$ cat src/rtl/eer_rl_pkg.sv
// Shared constants and types for the EER reinforcement-learning datapath:
// table geometry, word width and the Q-max scanner state encoding.
package eer_rl_pkg;

   localparam int WORD_WIDTH    = 16;
   localparam int MAX_NEIGHBORS = 16;
   localparam int ADDR_W        = 4;
   // One extra bit so a count/index can hold MAX_NEIGHBORS itself.
   localparam int CNT_W         = ADDR_W + 1;

   typedef enum logic [1:0] {
      IDLE,
      SCAN_MAX,
      SCAN_SEL,
      SUMMARY
   } qscan_state_t;

   // Limit a requested neighbour count to the physical table depth.
   function automatic logic [CNT_W-1:0] clamp_count(input logic [WORD_WIDTH-1:0] n);
      if (n > WORD_WIDTH'(MAX_NEIGHBORS)) begin
         return CNT_W'(MAX_NEIGHBORS);
      end
      return n[CNT_W-1:0];
   endfunction

endpackage

$ cat src/rtl/q_max_scanner.sv
// Per-round Q-max scanner: two passes over the neighbour table. Pass one finds
// the largest Q-value, pass two writes every neighbour holding it into the
// best-neighbour list, then a single summary strobe publishes maxQ and count.
module q_max_scanner
   import eer_rl_pkg::*;
(
   input  logic                  clock,
   input  logic                  reset,
   input  logic                  start,
   input  logic [WORD_WIDTH-1:0] neighborCount,
   output logic [ADDR_W-1:0]     rd_addr,
   input  logic [WORD_WIDTH-1:0] rd_neighborID,
   input  logic [WORD_WIDTH-1:0] rd_neighborHops,
   input  logic [WORD_WIDTH-1:0] rd_neighborQValue,
   output logic                  wr_en,
   output logic [ADDR_W-1:0]     wr_addr,
   output logic [WORD_WIDTH-1:0] mBestNeighbors,
   output logic [WORD_WIDTH-1:0] mBestNeighborsHop,
   output logic                  sum_wr,
   output logic [WORD_WIDTH-1:0] mMaxQ,
   output logic [WORD_WIDTH-1:0] mbestNeighborsCount,
   output logic                  busy,
   output logic                  done
);

   qscan_state_t          state_q, state_d;
   logic [CNT_W-1:0]      n_q, n_d;        // latched, clamped entry count
   logic [CNT_W-1:0]      idx_q, idx_d;    // read index within the current pass
   logic [CNT_W-1:0]      best_q, best_d;  // entries written to the best list
   logic [WORD_WIDTH-1:0] max_q, max_d;
   logic                  vld_q, vld_d;    // rd_* carries a datum requested last cycle
   logic                  scanning;
   logic                  issue;
   logic                  hit;

   // Read-issue and best-match decode shared by the FSM and the output muxes.
   always_comb begin
      scanning = (state_q == SCAN_MAX) || (state_q == SCAN_SEL);
      issue    = scanning && (idx_q < n_q);
      hit      = (state_q == SCAN_SEL) && vld_q && (rd_neighborQValue == max_q);
   end

   // Next-state, datapath updates and per-cycle strobes.
   always_comb begin
      // NOTE: every signal gets a default before the case so no path leaves one
      // unassigned, which would otherwise infer a latch.
      state_d           = state_q;
      n_d               = n_q;
      idx_d             = idx_q;
      best_d            = best_q;
      max_d             = max_q;
      vld_d             = issue;
      rd_addr           = issue ? idx_q[ADDR_W-1:0] : '0;
      wr_en             = hit;
      wr_addr           = hit ? best_q[ADDR_W-1:0] : '0;
      mBestNeighbors    = hit ? rd_neighborID : '0;
      mBestNeighborsHop = hit ? rd_neighborHops : '0;
      sum_wr            = 1'b0;
      done              = 1'b0;
      busy              = (state_q != IDLE);

      case (state_q)
         IDLE: begin
            if (start) begin
               n_d     = clamp_count(neighborCount);
               max_d   = '0;
               best_d  = '0;
               idx_d   = '0;
               state_d = (clamp_count(neighborCount) == '0) ? SUMMARY : SCAN_MAX;
            end
         end
         SCAN_MAX: begin
            if (vld_q && (rd_neighborQValue > max_q)) begin
               max_d = rd_neighborQValue;
            end
            if (idx_q == n_q) begin
               idx_d   = '0;
               state_d = SCAN_SEL;
            end else begin
               idx_d = idx_q + 1'b1;
            end
         end
         SCAN_SEL: begin
            if (hit) begin
               best_d = best_q + 1'b1;
            end
            if (idx_q == n_q) begin
               idx_d   = '0;
               state_d = SUMMARY;
            end else begin
               idx_d = idx_q + 1'b1;
            end
         end
         SUMMARY: begin
            sum_wr  = 1'b1;
            done    = 1'b1;
            state_d = IDLE;
         end
         default: state_d = IDLE;
      endcase
   end

   // State and datapath registers with synchronous reset.
   always_ff @(posedge clock) begin
      // NOTE: non-blocking assignments so every register samples the values
      // from before this edge, independent of statement order.
      if (reset) begin
         state_q <= IDLE;
         n_q     <= '0;
         idx_q   <= '0;
         best_q  <= '0;
         max_q   <= '0;
         vld_q   <= 1'b0;
      end else begin
         state_q <= state_d;
         n_q     <= n_d;
         idx_q   <= idx_d;
         best_q  <= best_d;
         max_q   <= max_d;
         vld_q   <= vld_d;
      end
   end

   // Summary words follow the working registers; they are cleared on an
   // accepted start and hold from done until the next one.
   assign mMaxQ               = max_q;
   assign mbestNeighborsCount = {{(WORD_WIDTH-CNT_W){1'b0}}, best_q};

endmodule

$ cat config.mk
export PLATFORM = ihp-sg13g2
export DESIGN_NAME = q_max_scanner
export DESIGN_NICKNAME = d
export VERILOG_FILES = /design/src/rtl/eer_rl_pkg.sv /design/src/rtl/q_max_scanner.sv
export SDC_FILE = /design/constraint.sdc
export NUM_CORES = 1
export LEC_CHECK = 0
export BUFFER_PORTS_ARGS = -buffer_cell sg13g2_buf_2
export CAP_MARGIN = 20
export CORE_ASPECT_RATIO = 0.75
export CORE_MARGIN = 17
export CORE_UTILIZATION = 49
export CTS_BUF_LIST = sg13g2_buf_4
export CTS_CLUSTER_SIZE = 4
export DETAILED_ROUTE_END_ITERATION = 10
export HOLD_SLACK_MARGIN = 0.12
export PLACE_DENSITY = 0.83
export SKIP_CTS_REPAIR_TIMING = 1
export SLEW_MARGIN = 20
export SYNTH_ARGS = -nofsm -noshare
export SYNTH_HDL_FRONTEND = slang
export SYNTH_SLANG_ARGS = --single-unit
$ cat constraint.sdc
create_clock -name clock -period 1.9 [get_ports clock]
set_clock_uncertainty 0.15 [all_clocks]
set_input_delay 0.095 -clock clock [delete_from_list [all_inputs] [get_ports clock]]
set_output_delay 0.095 -clock clock [all_outputs]
set_load 0.05 [all_outputs]
==> results.md, run 1 <==
- RSZ-0062 raised after global routing: yes
- Placement Cell Area: 6020 sq um
- Overall power: 1.87 mW
- Failing checks: setup timing
- ANT cells: 0
- Max-slew violation count: 0
- Worst-path maximum fanout: 8
- Synth Register Bits: 34
- CP arrival: 1.66 ns
- First-pass GRT wire length: 17.8 mm
- DIE HEIGHT: 118 um
- Status: finished, violations left
- Mapped Cells: 334
- # fillers: 408
- R2r setup slk: 0.12 ns
- Fmax: 525 MHz
- IO buf count: 131
- Pin count of the biggest net entering global routing: 9
- Worst-Skew Late Latency: 0.23 ns
- Prevailing post-synth register cell: dfrbpq_1
- Core area: 8840 sq um
- Crit end category: primary output
- Worst Hold Class: primary input to register
- Ys Warns: 1
- Pre-CTS setup slack: 0.111 ns
- Cell area after synthesis: 4590 sq um
- Share of layout cells above drive strength 1: 28.2%
- Final Cell Area: 6890 sq um
- Max-fanout violation count: 0
- Tapcells inserted: 0
- Cell Chain, Critical Path: nor2b_1 -> nor4_1 -> nand4_1 -> buf_2 -> nor3_2 -> buf_2 -> buf_4 -> and2_1 -> buf_4
- Max IR drop VDD: 2.64 mV
- Synth Area per Inst: 13.7 sq um
- P&R area growth vs syn: 50.1%
- Static Leak: 173 nW
- Setup_tns: -0.0106 ns
- Number of remaining DRC errors: 0
- First-iteration detailed-routing DRC count: 110
- DP HPWL: 9.90 mm
- Inserted Clock Buffers: 9
- CTS root buffer: buf_4
- WP data required: 1.65 ns
- Row count: 21
- DR vias/cell: 5.18
- Worst-path clk slew: 0.04 ns
- Ports: 143
- Final hold vios: 0
- Multi-input logic area: 2610 sq um
- Clock Path Buffers: 2
- Total die area: 17,200 sq um
- Kind of critical path: register to primary output
- Fin crit period: 1.90 ns
- Post-synthesis cell type count: 31
- CP peak stage delay: 0.21 ns
- H-tree levels: 3
- GP Congestion: 0.564
- CP max-delay cell: nor4_1
- Kind of start point of the critical path: register
- Vias: 2,850
- Slew @ Worst Pin: 0.328 ns
- Sequential share of the synthesized area: 36.3%
- GRT Total Usage: 9.16%
- Clk sinks: 34
- CTS tree: built
- Slew HR: 86.9%
- # setup viols final: 4
- Period utilization: 100%
- GR Overflow Total: 0
- DR WL/cell: 23.8 um
- WHS: 0.141 ns
- Storage cell area: 1670 sq um
- Post-layout nets: 613
- Initial core utilization: 51.9%
- Post-DRT Antenna Nets: 0
- Antenna violations before repair: 0
- Setup ws final: -0.00461 ns
- PwrDens: 272 nW/um^2
- Max-cap violations: 0
- Die Wd: 146 um
- Wirelength, routed: 13.1 mm
- Number of global-route vias before repair: 2,603
- Number of iterations in the first detailed-routing pass: 4
[flip-flops by register name, indices dropped and copies added, names as in the netlist]
name,flops
vld_q,1
idx_q,5
state_q,2
mMaxQ,16
n_q,5
best_q,5
[synth_stat cells, drive strengths merged (8+ instances only)]
library cell  instances  area (sq um)
nand3                 8          72.6
nor2                 29           210
nor3                 10          98.0
nor4                  9           109
and2                 61           553
o21ai                13           118
nand2b               15           136
nand2                10          72.6
buf                  26           218
nor2b                32           290
inv                  15          81.6
a21oi                12           109
mux2                 16           290
dfrbpq               34          1670
xor2                 13           189
[cells in the final DEF, fill, tap and decap left out, types with 10 or more instances in the layout]
cell type | synthesis | layout
nand2b_1 | 15 | 15
inv_1 | 15 | 21
dlygate4sd3_1 | 0 | 27
mux2_1 | 16 | 16
tielo | 1 | 11
and2_1 | 61 | 61
buf_2 | 3 | 111
buf_4 | 1 | 38
nand2_1 | 10 | 10
buf_1 | 21 | 14
nor2b_1 | 32 | 32
o21ai_1 | 13 | 13
xor2_1 | 13 | 13
nor2_1 | 29 | 29
tiehi | 1 | 34
dfrbpq_1 | 34 | 33
a21oi_1 | 12 | 12
[routing by layer]
layer | wire (um) | global-route usage, % | vias up
Metal4 | 247 | 0 | 2
Metal5 | 4 | 0 | -
Metal1 | - | - | 1496
Metal2 | 7330 | 23.5 | 1290
Metal3 | 5490 | 14.3 | 62
[report_power, final]
| part | switching (mW) | internal, mW |
|---|---|---|
| sequential | 0.0237 | 1.02 |
| clock | 0.183 | 0.183 |
| combinational | 0.261 | 0.205 |
| total | 0.467 | 1.40 |
[per-stage QoR]
step,instances,utilization (%)
2_1_floorplan,377,-
3_3_place_gp,501,68.1
3_5_place_dp,501,68.1
4_1_cts,516,69.9
5_1_grt,550,78.0
6_report,550,78.0
[path summary, 6_finish.rpt]
kind,from,endpoint,depth (start not counted)
hold reg to reg,n_q[0],n_q[0],2
hold / removal,rd_neighborQValue[7],best_q[0],6
setup / recovery,mMaxQ[7],mBestNeighbors[1],9
setup reg to reg,mMaxQ[7],mMaxQ[7],10
[logic make-up after synthesis]
family / synth area share, %
xor gates and xnor gates: 6.01
and+or+nand+nor: 36.8
AOI/OAI and AO/OA: 7.74
buffers and inverters: 6.52
other: 0.316
DFF: 36.3
muxes: 6.32
[area by class of cell]
| cell class | instances | area share, % |
|---|---|---|
| clock buffers | 9 | 1.90 |
| inverters | 15 | 1.18 |
| flip-flops and latches | 34 | 24.2 |
| clock inverters | 6 | 0.474 |
| multi-input cells | 257 | 37.9 |
| tie cells | 45 | 4.74 |
| repair buffers | 184 | 29.6 |
[critical path, delay by kind of cell (launching register included)]
| kind | cells | cell delay, ns |
|---|---|---|
| AND/OR/NAND/NOR | 5 | 0.71 |
| buffers and inverters | 4 | 0.54 |
| flip-flops | 1 | 0.20 |
Note: power is estimated with default switching activity, not from simulation.
==> run 2, diff against run 1 <==
- ABC_AREA: unset -> 1
- PLACE_DENSITY: 0.83 -> 0.84
==> run 2 against run 1 <==
The flow still finishes with violations (setup timing). Synthesized area fell by 1.4%. Sequential power up 4%. Sequential share of layout area fell by 1.6 points. Via count up 20%. Critical path depth grew 4. Combinational power increased by 29%. Power increased by 9.3%. Setup slack got worse by 0.029 ns. Clock-buffer cell count did not move. First-iteration DRC count up 85%. Hold slack gained 0.040 ns. Clock power about the same. Largest cell class unchanged.
==> results.md, run 2 <==
- Status: finished, violations left
- Failing checks: setup timing
- Final hold vios: 0
- WHS: 0.181 ns
- DIE HEIGHT: 117 um
- Max-slew violation count: 0
- Cell Chain, Critical Path: dlygate4sd3_1 -> buf_2 -> inv_1 -> nand2_1 -> nand2_1 -> nor3_1 -> nand3_1 -> nor2_2 -> nand3_1 -> buf_4 -> buf_8 -> nor2b_2 -> buf_8
- CP peak stage delay: 0.36 ns
- Critical Path Sink: mBestNeighborsHop[3]
- IO buf count: 131
- Synth area leaders: dfrbpq_1, nand2_1, nor2b_1
- Placement Cell Area: 5970 sq um
- Post-layout nets: 670
- Worst-Skew Late Latency: 0.23 ns
- Overall power: 2.05 mW
- Antenna violations before repair: 0
- Setup ws final: -0.0340 ns
- ANT cells: 0
- PwrDens: 278 nW/um^2
- Slew HR: 89.7%
- Net Switching: 0.579 mW
- Crit end category: primary output
- Wirelength, routed: 16.1 mm
- Setup_tns: -0.415 ns
- Flop pwr share: 52.8%
- Total die area: 17,000 sq um
- GR Overflow Total: 0
- Pin count of the biggest net entering global routing: 9
- Static Leak: 175 nW
- Max IR drop VDD: 3.90 mV
- Prevailing post-synth register cell: dfrbpq_1
- Top cells by count, synth: nand2_1, nor2b_1, inv_1
- Metal3 WL: 7.65 mm
- Synth Register Bits: 34
- Ports: 143
- CTS root buffer: buf_4
- GP Congestion: 0.649
- Vias: 3,414
- Number of global-route vias before repair: 2,933
- DP HPWL: 9.94 mm
- P&R area growth vs syn: 62.7%
- Max reg flops: 16
- Pre-CTS setup slack: 0.180 ns
- Initial core utilization: 51.7%
- Critical Path Stages: 13
- Clk sinks: 34
- WP data required: 1.65 ns
- Post-DRT Antenna Nets: 0
- Slew @ Worst Pin: 0.259 ns
- # setup viols final: 27
- CP Buf/Inv Count: 6
- Period utilization: 102%
- Final core occ: 84.1%
- First-pass GRT wire length: 18.3 mm
- Cell family with most CP delay: buffers and inverters
- CP max-delay cell: dlygate4sd3_1
- DR WL/cell: 26.5 um
- Worst-path clk slew: 0.04 ns
- Number of iterations in the first detailed-routing pass: 5
- Combinational power share: 29.2%
- Row count: 21
- Layout Cells excl Fill: 607
- Share of layout cells above drive strength 1: 31.5%
- First-iteration detailed-routing DRC count: 203
- Die Wd: 145 um
- Cell area after synthesis: 4530 sq um
- Commonest non-fill, non-tap cell in the layout: buf_2
- Top-count cell post-synth: nand2_1
- Metal2 WL: 7.03 mm
- Reg2reg end: mMaxQ[1]
- Fin crit period: 1.93 ns
- Kind of start point of the critical path: primary input
- CP Launch Point: rd_neighborQValue[0]
- Core area: 8760 sq um
- Ys Warns: 1
- Worst-path maximum fanout: 8
- Fmax: 517 MHz
- Internal power: 1.47 mW
- Clock Path Buffers: 2
- Max-cap violations: 0
- Metal4 wire length: 1.37 mm
- Tapcells inserted: 0
- GRT Total Usage: 9.51%
- DR vias/cell: 5.62
- RSZ-0062 raised after global routing: yes
- Max-fanout violation count: 0
- Leading area contributor after synthesis: dfrbpq_1
- Inserted Clock Buffers: 9
- Clock power frac: 17.9%
- Post-synthesis cell type count: 29
- Top layer in use: Metal5
- Sequential share of the synthesized area: 36.8%
- H-tree levels: 3
- CTS tree: built
- CP arrival: 1.69 ns
- Reg2Reg Depth: 15
- Mapped Cells: 388
- # fillers: 278
- Synth Area per Inst: 11.7 sq um
- Final Cell Area: 7370 sq um
- Most frequent cells in the layout: buf_2, nand2_1, inv_1, buf_8, nor2_1
- Placed insts: 558
- Share of the synthesized area in the top cell type: 36.8%
- Number of remaining DRC errors: 0
- Kind of critical path: primary input to primary output
- R2r setup slk: 0.05 ns
- R2R Path Start: mMaxQ[14]
- Switch share: 28.3%
- Worst Hold Class: register to register
==> run 2: cell count changes after synthesis, moves of 11 or more <==
| cell | delta |
|---|---|
| and2_1 | -59 |
| inv_1 | +35 |
| nand2_1 | +73 |
| nand2b_1 | -11 |
| mux2_1 | -16 |
| nand3_1 | +17 |
| nor2_1 | +12 |
| nor2b_1 | +23 |
==> run 2: cells by family (layout without fill, tap and decap cells) <==
logic type                count (synthesis)  after routing  share of synthesized area [%]
and+or+nand+nor                         236            236                           43.1
buffers and inverters                    76            252                           11.1
AOI/OAI and AO/OA                        37             37                           7.81
DFF                                      34             34                           36.8
xor gates and xnor gates                  3              3                          0.962
other                                     2             45                          0.321
==> run 2: area by class of cell <==
class | count | area (sq um) | area share (%)
inverters | 51 | 279 | 3.79
multi-input cells | 276 | 2480 | 33.6
clock buffers | 9 | 131 | 1.77
flip-flops and latches | 34 | 1670 | 22.6
clock inverters | 6 | 32.7 | 0.443
tie cells | 45 | 327 | 4.43
repair buffers | 186 | 2450 | 33.3
==> run 2: worst min-delay path by stage <==
stage	end	depth (start not counted)	start	slack, ns
6_report	idx_q[0]	2	idx_q[0]	0.18
5_1_grt	idx_q[0]	2	idx_q[0]	0.20
4_1_cts	n_q[0]	3	neighborCount[0]	-0.11
3_5_place_dp	n_q[0]	3	neighborCount[0]	0.13
3_3_place_gp	n_q[0]	3	neighborCount[0]	0.13
2_1_floorplan	idx_q[4]	1	reset	-0.002
==> run 2: routing by layer <==
metal	vias to the layer above	track usage [%]
Metal1	1618	-
Metal2	1557	20.5
Metal3	232	17.8
Metal4	7	0
Metal5	-	0
==> run 2: power groups by stage <==
| stage | Combinational [mW] | Sequential (mW) | Clock, mW |
|---|---|---|---|
| floorplan | 0.299 | 1.15 | 0 |
| global placement | 0.501 | 1.09 | 0 |
| detailed placement | 0.512 | 1.09 | 0 |
| CTS | 0.513 | 1.08 | 0.370 |
| global route | 0.641 | 1.08 | 0.401 |
| finish | 0.598 | 1.08 | 0.367 |
==> run 2: tightest hold or removal path, cell delays in order, from the launching register on <==
cell and delay (ns):
dfrbpq_1 0.21, a21oi_1 0.06, nor3_1 0.04
==> run 3, diff against run 2 <==
- ABC_AREA: 1 -> unset
- PLACE_DENSITY: 0.84 -> 0.83
- SKIP_LAST_GASP: unset -> 1
==> run 3 against run 2 <==
The run now ends clean. Sequential cell count unchanged. Core utilization fell by 6.5 points. Final area is 6.9% lower. Hold slack got worse by 0.037 ns. Clock power hardly changed. Critical path depth decreased by 4. Combinational power fell by 23%. Sequential power shrank 4%. Register-to-register slack gained 0.03 ns. Non-clock buffer count is 2 lower. Largest cell class unchanged. Highest routed layer is now Metal4.
==> results.md, run 3 (synthesized netlist as in run 1, its figures left out) <==
- Final core occ: 77.6%
- Setup_tns: 0 ns
- Reg2reg end: mMaxQ[13]
- CTS tree: built
- R2R Path Start: mMaxQ[15]
- RSZ-0062 raised after global routing: yes
- ANT cells: 0
- WP data required: 1.65 ns
- Antenna violations before repair: 0
- Initial core utilization: 51.9%
- Hold Path Origin: rd_neighborQValue[7]
- Core area: 8840 sq um
- Number of global-route vias before repair: 2,603
- Die Wd: 146 um
- Metal3 WL: 5.51 mm
- Overall power: 1.87 mW
- Most frequent cells in the layout: buf_2, and2_1, buf_4, tiehi, dfrbpq_1
- Clk sinks: 34
- Max IR drop VDD: 3.00 mV
- Max-slew violation count: 0
- Layout Cells excl Fill: 550
- Final hold vios: 0
- # fillers: 409
- Slew HR: 87.0%
- WHS: 0.144 ns
- CTS root buffer: buf_4
- Crit end category: primary output
- Post-layout nets: 613
- Final Cell Area: 6860 sq um
- Pin count of the biggest net entering global routing: 9
- Hold Path Stages: 6
- Kind of start point of the critical path: register
- Fmax: 529 MHz
- Max-cap violations: 0
- Fin crit period: 1.89 ns
- Max-fanout violation count: 0
- Status: complete, no violations
- Slew @ Worst Pin: 0.326 ns
- GRT Total Usage: 9.16%
- Placed insts: 501
- Static Leak: 173 nW
- Clock Path Buffers: 2
- Top layer in use: Metal4
- Metal4 wire length: 446 um
- DR WL/cell: 23.5 um
- # setup viols final: 0
- Worst-Skew Late Latency: 0.22 ns
- Vias: 2,868
- CP arrival: 1.65 ns
- First-iteration detailed-routing DRC count: 101
- Period utilization: 99.5%
- Share of layout cells above drive strength 1: 28.0%
- Kind of critical path: register to primary output
- Inserted Clock Buffers: 9
- GP Congestion: 0.564
- Metal2 WL: 6.98 mm
- Storage cell area: 1670 sq um
- GR Overflow Total: 0
- Reg2Reg Depth: 10
- Max reg flops: 16
- Number of iterations in the first detailed-routing pass: 4
- Commonest non-fill, non-tap cell in the layout: buf_2
- IO buf count: 131
- Placement Cell Area: 6020 sq um
- Multi-input logic area: 2610 sq um
- PwrDens: 272 nW/um^2
- R2r setup slk: 0.08 ns
- Hold Crit Endpoint: best_q[0]
- Cell Chain, Critical Path: xor2_1 -> nor4_2 -> nand4_1 -> buf_2 -> nor3_2 -> buf_2 -> buf_4 -> and2_1 -> buf_4
- Row count: 21
- Ports: 143
- CP peak stage delay: 0.20 ns
- Number of remaining DRC errors: 0
- CP max-delay cell: dfrbpq_1
- Worst-path maximum fanout: 8
- Worst Hold Class: primary input to register
- H-tree levels: 3
- P&R area growth vs syn: 49.3%
- Wirelength, routed: 12.9 mm
- Tapcells inserted: 0
- Setup ws final: 0.00896 ns
- First-pass GRT wire length: 17.8 mm
- Pre-CTS setup slack: 0.111 ns
- Post-DRT Antenna Nets: 0
- DR vias/cell: 5.21
- Total die area: 17,200 sq um
- DIE HEIGHT: 118 um
- Worst-path clk slew: 0.04 ns
- DP HPWL: 9.90 mm
==> run 3: cell count changes in the layout (fill, tap and decap cells not counted), moves of 10 or more <==
cell,previous run,this run
and2_1,2,61
buf_2,96,111
buf_4,14,40
buf_8,38,0
inv_1,56,21
mux2_1,0,16
nand2_1,82,10
nand2b_1,4,15
nand3_1,25,8
nor2b_2,30,0
xor2_1,3,13
==> run 3: final cells by class <==
cell class	count	share of cell area, %
clock buffer	9	1.90
inverter	15	1.19
multi-input combinational	257	38.1
tie	45	4.76
clock inverter	6	0.476
sequential	34	24.3
timing repair buffer	184	29.3
==> run 3: per-layer routing <==
| metal | up-vias | global-route usage [%] |
|---|---|---|
| Metal2 | 1286 | 23.5 |
| Metal3 | 83 | 14.3 |
| Metal4 | 0 | 0 |
| Metal1 | 1499 | - |
| Metal5 | - | 0 |
==> run 3: how the worst max path moves through the flow <==
stage                                  to  slack, ns      start  depth (start not counted)
finish               mBestNeighborsHop[6]      0.009  mMaxQ[15]                          9
global route        mBestNeighborsHop[11]      -0.12   mMaxQ[7]                          9
CTS                 mBestNeighborsHop[11]      -0.12  mMaxQ[15]                          8
detailed placement               mMaxQ[7]       0.11  mMaxQ[15]                          8
global placement                 mMaxQ[7]       0.14  mMaxQ[15]                          8
floorplan           mBestNeighborsHop[10]       0.08  mMaxQ[15]                          6
==> run 3: critical path, delay by kind of cell, from the launching register on <==
kind | cells | cell delay (ns)
AND/OR/NAND/NOR | 4 | 0.56
buffers and inverters | 4 | 0.54
XOR/XNOR | 1 | 0.12
flip-flops | 1 | 0.20
==> run 3: where the power goes <==
group          total, mW  switching [mW]  internal [mW]
registers           1.04          0.0235           1.02
clock network      0.364           0.181          0.183
logic              0.463           0.259          0.204
